## config.mk

```make
export PLATFORM = ihp-sg13g2
export DESIGN_NAME = alu_issue_ctrl
export DESIGN_NICKNAME = d
export VERILOG_FILES = /design/src/rtl/alu_issue_ctrl.sv
export SDC_FILE = /design/constraint.sdc
export NUM_CORES = 1
export LEC_CHECK = 0
export BUFFER_PORTS_ARGS = -buffer_cell sg13g2_buf_2
export CORE_MARGIN = 22
export CORE_UTILIZATION = 40
export DETAILED_ROUTE_END_ITERATION = 8
export GPL_TIMING_DRIVEN = 0
export PLACE_DENSITY = 0.68
export SLEW_MARGIN = 25
export SYNTH_ARGS = -nofsm -noshare
export SYNTH_HDL_FRONTEND = slang
export SYNTH_SLANG_ARGS = --single-unit
export TNS_END_PERCENT = 30
```

## constraint.sdc

```tcl
create_clock -name clk -period 4.7 [get_ports clk]
set_input_delay 1.175 -clock clk [delete_from_list [all_inputs] [get_ports clk]]
set_output_delay 1.175 -clock clk [all_outputs]
set_load 0.005 [all_outputs]
```

## src/rtl/alu_issue_ctrl.sv

```systemverilog
// Multi-cycle decode/issue sequencer: accepts a MIPS instruction, reads rs/rt, drives the ALU, writes back.
// Optional macro ALU_ILLEGAL_TRAP_EN adds an Illegal retire flag for unsupported encodings.
module alu_issue_ctrl #(
  parameter int REG_AW = 5,
  parameter int DW     = 32
) (
  input  logic              clk,
  input  logic              reset,
  input  logic              Instr_Valid,
  output logic              Instr_Ready,
  input  logic [31:0]       Instruction_In,
  output logic [REG_AW-1:0] Rf_Raddr1,
  output logic [REG_AW-1:0] Rf_Raddr2,
  input  logic [DW-1:0]     Rf_Rdata1,
  input  logic [DW-1:0]     Rf_Rdata2,
  output logic [DW-1:0]     Data1,
  output logic [DW-1:0]     Data2,
  output logic [31:0]       Instruction,
  output logic [3:0]        Opcode_ALU,
  input  logic [DW-1:0]     Result,
  output logic              Rf_We,
  output logic [REG_AW-1:0] Rf_Waddr,
  output logic [DW-1:0]     Rf_Wdata,
`ifdef ALU_ILLEGAL_TRAP_EN
  output logic              Done,
  output logic              Illegal
`else
  output logic              Done
`endif
);

  typedef enum logic [1:0] {IDLE, READ, EXEC, WB} state_t;

  state_t      state, state_next;
  logic [31:0] rd_src;
  logic        dec_legal, dec_shift, dec_itype;
  logic [3:0]  dec_op;

  // NOTE: state registers use non-blocking assignments so every flop samples pre-edge values.
  always_ff @(posedge clk or posedge reset) begin
    if (reset) state <= IDLE;
    else       state <= state_next;
  end

  // NOTE: every output of this block gets a default first, so no path can infer a latch.
  always_comb begin
    state_next  = state;
    Instr_Ready = 1'b0;
    unique case (state)
      IDLE: begin
        Instr_Ready = 1'b1;
        if (Instr_Valid) state_next = READ;
      end
      READ:    state_next = EXEC;
      EXEC:    state_next = WB;
      default: state_next = IDLE;
    endcase
  end

  // The register file is synchronous, so the source addresses are presented in the accept
  // cycle as well; the read data is then stable during READ and captured on entry to EXEC.
  always_comb begin
    rd_src = Instruction;
    if (state == IDLE) rd_src = Instr_Valid ? Instruction_In : 32'h0;
  end

  assign Rf_Raddr1 = REG_AW'(rd_src[25:21]);
  assign Rf_Raddr2 = REG_AW'(rd_src[20:16]);

  always_comb begin
    dec_legal = 1'b1;
    dec_shift = 1'b0;
    dec_itype = 1'b0;
    dec_op    = 4'b0000;
    if (Instruction[31:26] == 6'h00) begin
      unique case (Instruction[5:0])
        6'h20:   dec_op = 4'b0000;
        6'h22:   dec_op = 4'b0001;
        6'h21:   dec_op = 4'b0010;
        6'h23:   dec_op = 4'b0011;
        6'h24:   dec_op = 4'b0110;
        6'h25:   dec_op = 4'b0111;
        6'h00:   begin dec_op = 4'b1010; dec_shift = 1'b1; end
        6'h02:   begin dec_op = 4'b1011; dec_shift = 1'b1; end
        6'h2A:   dec_op = 4'b1100;
        default: dec_legal = 1'b0;
      endcase
    end else begin
      dec_itype = 1'b1;
      unique case (Instruction[31:26])
        6'h08:   dec_op = 4'b0100;
        6'h09:   dec_op = 4'b0101;
        6'h0C:   dec_op = 4'b1000;
        6'h0D:   dec_op = 4'b1001;
        6'h0A:   dec_op = 4'b1101;
        default: dec_legal = 1'b0;
      endcase
    end
  end

`ifdef ALU_ILLEGAL_TRAP_EN
  logic legal_q;
`endif

  always_ff @(posedge clk or posedge reset) begin
    if (reset) begin
      Instruction <= '0;
      Data1       <= '0;
      Data2       <= '0;
      Opcode_ALU  <= '0;
      Rf_Waddr    <= '0;
      Rf_Wdata    <= '0;
      Rf_We       <= 1'b0;
      Done        <= 1'b0;
`ifdef ALU_ILLEGAL_TRAP_EN
      legal_q     <= 1'b1;
      Illegal     <= 1'b0;
`endif
    end else begin
      Rf_We <= 1'b0;
      Done  <= 1'b0;
`ifdef ALU_ILLEGAL_TRAP_EN
      Illegal <= 1'b0;
`endif
      if (Instr_Valid && Instr_Ready) Instruction <= Instruction_In;

      if (state == READ) begin
        Opcode_ALU <= dec_op;
        Data1      <= dec_shift ? Rf_Rdata2 : Rf_Rdata1;
        if (dec_itype)      Data2 <= DW'(Instruction[15:0]);
        else if (dec_shift) Data2 <= DW'(Instruction[10:6]);
        else                Data2 <= Rf_Rdata2;
        // Unsupported encodings target register 0, which suppresses the write-back.
        if (!dec_legal)     Rf_Waddr <= '0;
        else if (dec_itype) Rf_Waddr <= REG_AW'(Instruction[20:16]);
        else                Rf_Waddr <= REG_AW'(Instruction[15:11]);
`ifdef ALU_ILLEGAL_TRAP_EN
        legal_q <= dec_legal;
`endif
      end

      if (state == EXEC) begin
        Rf_Wdata <= Result;
        Rf_We    <= (Rf_Waddr != '0);
        Done     <= 1'b1;
`ifdef ALU_ILLEGAL_TRAP_EN
        Illegal  <= !legal_q;
`endif
      end
    end
  end

endmodule

```

# Word level (Yosys, flattened, before mapping)
# Index checks and enable logic that the tools add are counted.
# totals
ff_bits	141
in_bits	131
output_inout_bits	150
elab_cells	53
# classes
eq_ne	16
n_mux	20
n_reduce_logical	8
# ops
cell	count
two-way mux 32 bit	3
two-way mux 26 bit	2
equality test 6 bit, second input constant	7
case mux 4 bit (8 select lines)	1
equality test 6 x 4 -> 1 bit, second input constant	5
case mux 4 bit (5 select lines)	1
logical NOT 6 bit	2
two-way mux 5 bit	2
OR reduction 9 bit	1
two-way mux 1 bit	8
equality test 6 x 2 -> 1 bit, second input constant	1
case mux 2 bit (3 select lines)	1
nonzero test 5 bit	1
OR reduction 5 bit	1
two-way mux 4 bit	1
equality test 2 x 1 -> 1 bit, second input constant	1
equality test 2 bit, second input constant	1
logical NOT 2 bit	1
two-way mux 2 bit	1
!= test 2 bit, second input constant	1
OR reduction 2 bit	1
logical AND 1 bit	1

# Longest topological paths before layout
# Gate-level depths: netlist of run 1.
# depth
ltp_word	6
depth_mapped	8
mapped_depth_nobuf	5

# Worst setup path before layout of run 1
# Ideal clock, no wire load.
# synth_path
kind	input port to output port
startpoint	input port Instr_Valid
endpoint	output port Rf_Raddr1[0]
t_arrival_ns	1.651
required_time_ns	3.525
setup_slack_ns	1.874
cell_stages	5
path_buffers	2
path_cell_list	and2_1 > buf_1 > buf_1 > a22oi_1 > inv_1
# synth_between
elab_chain_cells	2
# synth_lines
item	line	text
start, declared	9	input logic Instr_Valid,
two-way mux 26 bit (2 in a row)	64	if (state == IDLE) rd_src = Instr_Valid ? Instruction_In : 32'h0;
end, declared	12	output logic [REG_AW-1:0] Rf_Raddr1,
# No other way between the ends.

# Worst setup path in the final report of run 1
# layout_path
startpoint	input port Instr_Valid
endpoint	output port Rf_Raddr2[3]
# layout_between
elab_chain_cells	2
# layout_lines
item	line	text
two-way mux 26 bit (2 in a row)	64	
end, declared	13	output logic [REG_AW-1:0] Rf_Raddr2,
# No other way between the ends.

==> flow_summary.toml, run 1 <==
[status]
status = "complete, but fails checks"
violations = "fanout limit"

[setup_path]
r2r_slack_ns = 2.76
critical_path.endpoint = "Rf_Raddr2[3]"
path_class = "in2out"
critPathMaxFanout = 8
cp.arrival_ns = 2.03
reg2reg_depth = 10
r2r-start = "Instruction[28]"
worstReg2RegEnd = "Data2[12]"
setup.worst_path.start = "Instr_Valid"
crit_path_end_kind = "output port"
cp.required_ns = 3.52
start_kind = "primary input"

[global_route]
antenna_found_initial = 0
grt_use_total_pct = 10.0
grt_max_degree = 17
gr-total-overflow = 0
grt_pass1_wl_um = 50600
grt_pass1_vias = 6511

[placed_design]
io_buffers = 280
place_hpwl_um = 28900
place.gp.congestion = 0.583
place_ws_ns = 1.48
dp_cells = 958

[detailed_routing]
vias_per_cell = 5.90
vias = 6027
drc = 0
antenna_left = 0
dr.pass1.iters = 4
drtIter0Drc = 260
wl_per_cell_um = 34.7
wirelength_um = 35400

[job]
drv_cap = 0

[logic_synthesis]
synthMostInstantiatedCell = "dfrbpq_1"
synth_nets = 745
synth_top_cell_by_area = "dfrbpq_1"
synth.distinct_cells = 26
synth_xor_area_share_pct = 0.123
synth_warnings = 1
synth_compound_area_share_pct = 8.62
synth_comb_area_leader = "simple AND/OR/NAND/NOR gates"
muxShareOfSynthArea_pct = 8.63
synth-main-ff-cell = "dfrbpq_1"
synth_common_cells = "dfrbpq_1, nand3_1, mux2_1"
synth_area_per_cell_um2 = 19.2
synth.yosys.seq_area_share_pct = 58.7
synthTopCellsByArea = "dfrbpq_1, mux2_1, nand3_1, nand2_1, a22oi_1"
netlist_area_mm2 = 0.0118
synth-seq-cells = 141
synth_top_area_share_pct = 58.7
synth-simple-area-share_pct = 17.0
synthCells = 614

[clock_network]
cts_root_buf = "buf_8"
htree_levels = 5
cts_buffers = 49
path_clk_slew_ns = 0.03
worstSkewPairLatency_ns = 0.37
hold_buffers = 0
cts_tree = "built"
ctsResizeCount = 0
cts_setup_buffers = 0
cts_sinks = 141
cts_buffer_depth = 3

[die]
coreArea_mm2 = 0.0291
die-area_mm2 = 0.0465
rows = 45
tap_cells = 0
io_pins = 281
die_height_um = 216
fp.dieW_um = 216
start_util_pct = 40.4

[power_and_ir_drop]
total_power_mw = 5.72
power_leakage_nw = 922
ir_worst_vdd_uv = 3370
p_per_area_mw_per_mm2 = 350

[final_layout]
drive_above_1_share_pct = 34.7
final_util_pct = 56.1
n_antenna_cell = 0
syn_to_final_growth_pct = 39.0
stdcell_count = 1021
nets = 1141

[sta]
finalCritPeriodShare_pct = 68.2
drv_fanout = 1
whs_ns = 0.295
slew_headroom_pct = 75.2
setup_viol_count_final = 0
rsz0062_at_grt = "no"
worstMarginPinSlew_ns = 0.623
clock.fmax_mhz = 312
finalMaxSlewViolations = 0
final_hold_viol_count = 0
setup_ws_ns = 1.50
period_minus_slack_ns = 3.20
skew_ns = 0.00457

[min_path]
hp-class = "reg2reg"
-- sequential cells by signal, summed over array words and instances, names as in the netlist --
signal / flops
Rf_Wdata: 32
Done: 1
Rf_We: 1
Opcode_ALU: 4
Data1: 32
Data2: 32
state: 2
Rf_Waddr: 5
Instruction: 32
-- metal layers --
layer	vias up	share of wire [%]	routed length, um	GRT usage (%)
Metal3	89	48	16800	16.8
Metal4	0	1.7	591	0.0292
Metal5	-	0	0	0
Metal1	3055	-	-	-
Metal2	2883	51	18000	24.2
-- kinds of logic (layout without fill, tap and decap cells) --
group	after synthesis	after routing
buffers and inverters	93	500
AND/OR/NAND/NOR	229	229
XOR/XNOR	1	1
flip-flops	141	141
multiplexers	56	56
AO/OA/AOI/OAI	94	94
-- stage by stage --
stage	TNS, ns	area, um^2
2_1_floorplan	0	11800
3_3_place_gp	-14.98	14300
3_5_place_dp	0	14800
4_1_cts	0	16400
5_1_grt	0	16400
6_report	0	16400
-- final cells by class --
cell class | count | area, um^2
repair buffers | 345 | 3010
plain buffers | 56 | 610
inverters | 37 | 201
multi-input cells | 380 | 4050
fillers | 1605 | 12800
clock buffers | 49 | 1500
flip-flops and latches | 141 | 6910
clock inverters | 13 | 70.8
-- worst max-delay path, stage by stage --
cell and delay (ns):
buf_2 0.06, and2_1 0.09, buf_1 0.15, buf_1 0.13, buf_1 0.19, a22oi_1 0.10, inv_1 0.05, buf_2 0.08
-- worst min path at each step --
stage | depth (start not counted) | slack, ns | start | end
2_1_floorplan | 1 | 0.26 | state[0] | state[0]
3_3_place_gp | 2 | 0.27 | Data2[2] | Data2[2]
3_5_place_dp | 2 | 0.28 | Data2[1] | Data2[1]
4_1_cts | 2 | 0.29 | Data2[4] | Data2[4]
5_1_grt | 1 | 0.31 | state[0] | state[0]
6_report | 2 | 0.30 | Data2[1] | Data2[1]
-- cell usage in the layout (no fill, tap or decap), types with 3 or more instances in the layout --
cell type / Yosys / final
buf_16: 0 / 16
nor3_1: 10 / 10
a21oi_1: 19 / 19
nand3_1: 109 / 109
and2_1: 19 / 19
buf_4: 8 / 8
buf_2: 8 / 288
mux2_1: 56 / 56
nor2_1: 15 / 15
nand2b_1: 5 / 5
nand2_1: 51 / 51
buf_1: 32 / 97
or4_1: 4 / 4
dfrbpq_1: 141 / 141
a22oi_1: 25 / 25
nor2b_1: 3 / 3
or2_1: 7 / 7
o21ai_1: 23 / 23
a21o_1: 16 / 16
inv_1: 37 / 50
buf_8: 8 / 41
a221oi_1: 11 / 11
-- power by group --
part | total (mW) | internal, mW | switching [mW]
clock | 1.46 | 1.02 | 0.446
sequential | 2.59 | 2.38 | 0.213
combinational | 1.66 | 0.838 | 0.824
total | 5.72 | 4.23 | 1.48
(Power assumes the default switching activity.)
==> run 2, diff against run 1 <==
ABC_AREA = 1   (was default)
clock period = 3.3 ns   (was 4.7 ns; I/O delays follow)
==> run 2 against run 1 <==
  * The flow still finishes with violations (fanout limit)
  * Utilization rose by 0.94 points
  * Synthesized cell count rose by 6.0%
  * Via count fell by 2.9%
  * Largest power group unchanged
==> flow_summary.toml, run 2 <==
[logic_synthesis]
synth.distinct_cells = 22
synth-main-ff-cell = "dfrbpq_1"
synth_nets = 782
synthCells = 651
synth.yosys.seq_area_share_pct = 60.0
synth_warnings = 1
synth-seq-cells = 141
synthMostInstantiatedCell = "dfrbpq_1"
synth_area_per_cell_um2 = 17.7
synth_top_cell_by_area = "dfrbpq_1"
netlist_area_mm2 = 0.0115
synth_top_area_share_pct = 60.0
synth_common_cells = "dfrbpq_1, nand2_1, nor2_1"
synthTopCellsByArea = "dfrbpq_1, mux2_1, o21ai_1, a21oi_1, nand2_1"

[die]
io_pins = 281
rows = 44
start_util_pct = 40.9
fp.dieW_um = 214
die-area_mm2 = 0.0457
coreArea_mm2 = 0.0282
tap_cells = 0
die_height_um = 214

[placed_design]
io_buffers = 280
place.gp.congestion = 0.603
dp_cells = 993
place_area_mm2 = 0.0145
place_hpwl_um = 28300

[global_route]
gr-total-overflow = 0
grt_max_degree = 17
grt_use_total_pct = 9.95
grt_pass1_vias = 6323
grt_pass1_wl_um = 49100
antenna_found_initial = 0

[sta]
slew_headroom_pct = 87.1
finalSetupTns_ns = 0
worstMarginPinSlew_ns = 0.324
period_minus_slack_ns = 2.43
clock.fmax_mhz = 411
rsz0062_at_grt = "no"
final_hold_viol_count = 0
skew_ns = 0.00967
drv_fanout = 1
finalCritPeriodShare_pct = 73.7
finalMaxSlewViolations = 0
setup_viol_count_final = 0

[detailed_routing]
dr.pass1.iters = 4
drtIter0Drc = 311
wirelength_um = 34300
antenna_left = 0
metal2_length_um = 18100
vias_per_cell = 5.55
dr_wl_metal3_um = 15400
drc = 0
wl_per_cell_um = 32.5
dr_wl_metal4_um = 805
vias = 5853

[clock_network]
cts_tree = "built"
ctsResizeCount = 0
cts_root_buf = "buf_8"
hold_buffers = 0
cts_sinks = 141
cts_buffer_depth = 3
cts_buffers = 49
htree_levels = 5
cts_setup_buffers = 0
path_clk_slew_ns = 0.02
worstSkewPairLatency_ns = 0.37

[final_layout]
n_antenna_cell = 0
multi_input_area_mm2 = 0.00378
seq_area_mm2 = 0.00691
syn_to_final_growth_pct = 39.7
final_cell_mix = "buf_2, dfrbpq_1, nand2_1, nor2_1, buf_1"
nets = 1175
stdcell_count = 1055
fillers = 1535
layout_commonest_cell = "buf_2"
final_area_mm2 = 0.0161
drive_above_1_share_pct = 33.8

[status]
status = "complete, but fails checks"
violations = "fanout limit"

[min_path]
hp-class = "reg2reg"

[power_and_ir_drop]
power_leakage_nw = 877
p_per_area_mw_per_mm2 = 480
ir_worst_vdd_uv = 7060

[setup_path]
critPathMaxFanout = 8
cpPeakStageDelay_ns = 0.15
cp_top_family = "buffers and inverters"
path_class = "in2out"
cp_num_buf_inv = 6
crit_top_cell = "buf_2"
crit_slowest_cell = "buf_1"
start_kind = "primary input"
crit_path_end_kind = "output port"
cp.arrival_ns = 1.61
worstPathCellList = "buf_2, nand2_1, buf_2, inv_1, buf_2, buf_1, nand2_1, o21ai_1, buf_2"
cp.required_ns = 2.47

[job]
drv_cap = 0
## run 2: cell types whose count changed after synthesis, moves of 10 or more
cell | previous run | this run
nand2_1 | 51 | 85
a22oi_1 | 25 | 15
inv_1 | 37 | 65
o21ai_1 | 23 | 71
nand3_1 | 109 | 13
buf_1 | 32 | 18
nor2_1 | 15 | 84
a21o_1 | 16 | 0
and2_1 | 19 | 0
a21oi_1 | 19 | 69
mux2_1 | 56 | 40
a221oi_1 | 11 | 0
## run 2: area by class of cell
type | count | area share (%)
flip-flops and latches | 141 | 43.0
multi-input cells | 405 | 23.5
repair buffers | 342 | 18.6
clock buffers | 49 | 9.35
plain buffers | 38 | 2.82
inverters | 67 | 2.35
clock inverters | 13 | 0.440
## run 2: cell families (layout without fill, tap and decap cells)
family	count (synthesis)	in the layout	synth area share, %
and+or+nand+nor	210	210	14.1
AOI/OAI and AO/OA	155	155	12.4
DFF	141	141	60.0
buffers and inverters	105	509	7.20
muxes	40	40	6.30
## run 2: path summary, 6_finish.rpt
check,from,to,slack (ns),cells past startpoint
setup / recovery,Instr_Valid,Rf_Raddr2[4],0.87,9
hold reg to reg,state[0],state[0],0.27,1
setup reg to reg,Instruction[27],Data2[1],1.48,10
max in group asynchronous,reset,Data2[13],1.73,6
hold / removal,state[0],state[0],0.27,1
min in group asynchronous,reset,Opcode_ALU[3],0.97,4
## run 2: per-layer routing
| layer | up-vias | GRT usage [%] | part of all wire [%] |
|---|---|---|---|
| Metal5 | - | 0 | 0 |
| Metal4 | 0 | 0.0983 | 2.3 |
| Metal3 | 100 | 15.8 | 45 |
| Metal2 | 2695 | 24.9 | 53 |
| Metal1 | 3058 | - | - |
## run 2: worst register-to-register path: cells and delay by family, from the launching register on
kind            cells  stage delay [ns]
compound gates      2             0.21
simple gates        3             0.35
buf+inv             5             0.92
flops               1             0.22
## run 2: metrics by stage
stage / power [mW] / hold WS [ns] / util (%) / setup WS (ns)
final: 7.72 / 0.272 / 57.1 / 0.868
after global routing: 8.10 / 0.289 / 57.1 / 0.772
after CTS: 7.76 / 0.274 / 57.1 / 0.861
after detailed placement: 5.68 / 0.267 / 51.5 / 0.864
after global placement: 5.55 / 0.268 / 49.9 / 0.455
after floorplan: 4.52 / 0.252 / - / 1.04
## run 2: power breakdown
part	internal, mW	switching (mW)
Clock	1.45	0.631
Sequential	3.33	0.284
Combinational	0.971	1.05
==> run 3, diff against run 2 <==
PLACE_DENSITY = 0.71   (was 0.68)
clock period = 2 ns   (was 3.3 ns; I/O delays follow)
==> run 3 against run 2 <==
  * Highest routed layer is now Metal5
  * Flip-flop and latch count is the same
  * Via count up 0.36%
  * Largest cell class unchanged
  * Combinational power rose by 68%
  * The run still ends with fanout limit unresolved
  * Critical path type is now reg2out
==> flow_summary.toml, run 3 (same netlist as run 2, synthesis figures left out) <==
[global_route]
grt_max_degree = 17
antenna_found_initial = 0
grt_pass1_vias = 6220
grt_use_total_pct = 10.1
grt_pass1_wl_um = 49200
gr-total-overflow = 0

[detailed_routing]
vias_per_cell = 5.57
dr_wl_metal3_um = 17500
wl_per_cell_um = 33.5
drtIter0Drc = 261
vias = 5874
drc = 0
dr.pass1.iters = 4
antenna_left = 0
metal2_length_um = 16500
wirelength_um = 35300
dr_wl_metal4_um = 1060

[setup_path]
cp.required_ns = 1.50
cp_num_buf_inv = 6
cp_top_family = "buffers and inverters"
r2r_slack_ns = 0.15
r2r-start = "Instruction[27]"
path_class = "reg2out"
reg2reg_depth = 10
critPathMaxFanout = 8
cp.arrival_ns = 1.39
crit_slowest_cell = "dfrbpq_1"
cpPeakStageDelay_ns = 0.20
worstReg2RegEnd = "Data2[1]"
crit_path_end_kind = "output port"
start_kind = "flop"
worstPathCellList = "nor2_2, nand2_1, buf_2, buf_4, inv_1, buf_2, buf_8, nand2_1, o21ai_1, buf_2"
crit_top_cell = "buf_2"

[final_layout]
final_util_pct = 57.2
final_area_mm2 = 0.0161
drive_above_1_share_pct = 34.3
final_cell_mix = "buf_2, dfrbpq_1, nand2_1, nor2_1"
layout_commonest_cell = "buf_2"
n_antenna_cell = 0
nets = 1174
stdcell_count = 1054
syn_to_final_growth_pct = 39.9

[clock_network]
cts_buffers = 49
cts_tree = "built"
cts_buffer_depth = 3
cts_sinks = 141
cts_root_buf = "buf_8"
htree_levels = 5
path_clk_slew_ns = 0.03
hold_buffers = 0
worstSkewPairLatency_ns = 0.37

[min_path]
hp-class = "reg2reg"
worstHoldPathCells = 1
hp-start = "state[0]"
hold_path_end = "state[0]"

[placed_design]
place_area_mm2 = 0.0145
place_hpwl_um = 29100
dp_cells = 991
place.gp.congestion = 0.610
io_buffers = 280

[sta]
setup_viol_count_final = 0
rsz0062_at_grt = "no"
whs_ns = 0.269
drv_fanout = 1
worstMarginPinSlew_ns = 0.316
finalMaxSlewViolations = 0
period_minus_slack_ns = 1.89
slew_headroom_pct = 87.4
clock.fmax_mhz = 530
skew_ns = 0.00379
finalCritPeriodShare_pct = 94.4
final_hold_viol_count = 0

[status]
violations = "fanout limit"
status = "complete, but fails checks"

[die]
coreArea_mm2 = 0.0282
io_pins = 281
start_util_pct = 40.9
die_height_um = 214
rows = 44
tap_cells = 0
die-area_mm2 = 0.0457
fp.dieW_um = 214

[power_and_ir_drop]
ir_worst_vdd_uv = 14900
total_power_mw = 12.8
p_per_area_mw_per_mm2 = 794
power_leakage_nw = 872

[job]
drv_cap = 0
run 3: worst register-to-register path, delay by kind of cell (launching register included):
kind | cells | stage delay [ns]
buffers and inverters | 5 | 0.92
AND/OR/NAND/NOR | 3 | 0.37
flip-flops | 1 | 0.22
AO/OA/AOI/OAI | 2 | 0.22
run 3: layer usage:
metal   vias up  GRT usage, %  part of all wire (%)
Metal5        -         0.154                  0.55
Metal4       10         0.334                   3.0
Metal3      123          17.8                    50
Metal2     2679          22.7                    47
Metal1     3062             -                     -
run 3: worst max-delay path by stage:
| stage | from | endpoint | slack, ns | cells past startpoint |
|---|---|---|---|---|
| after floorplan | reset | Data1[0] | 0.06 | 1 |
| after global placement | reset | Data2[17] | -0.55 | 2 |
| after detailed placement | Instr_Valid | Rf_Raddr2[3] | -0.06 | 10 |
| after CTS | state[0] | Rf_Raddr2[3] | 0.007 | 10 |
| after global routing | state[1] | Rf_Raddr2[4] | 0.009 | 10 |
| final | state[1] | Rf_Raddr2[4] | 0.11 | 10 |
run 3: where the power goes:
part	internal [mW]	total [mW]	switching [mW]
logic	1.62	3.40	1.78
registers	5.50	5.98	0.483
clock network	2.39	3.42	1.03
run 3: final cells by class:
type / instances / area, um^2
Fill cell: 1547 / 12100
Sequential cell: 141 / 6910
Multi-Input combinational cell: 405 / 3780
Timing Repair Buffer: 341 / 3010
Clock buffer: 49 / 1500
Buffer: 38 / 454
Inverter: 67 / 377
Clock inverter: 13 / 70.8
run 3: stage by stage:
step,TNS (ns),worst slack (ns)
5_1_grt,0,0.00947
2_1_floorplan,0,0.0630
3_3_place_gp,-70.67,-0.552
3_5_place_dp,-0.347,-0.0613
6_report,0,0.112
4_1_cts,0,0.00684
run 3: what timing repair did:
| item | in CTS | in global routing |
|---|---|---|
| resized for setup | 4 | 4 |
| setup buffers | 0 | 1 |
| pin swaps | 0 | 1 |
| setup endpoints to repair | 8 | 8 |
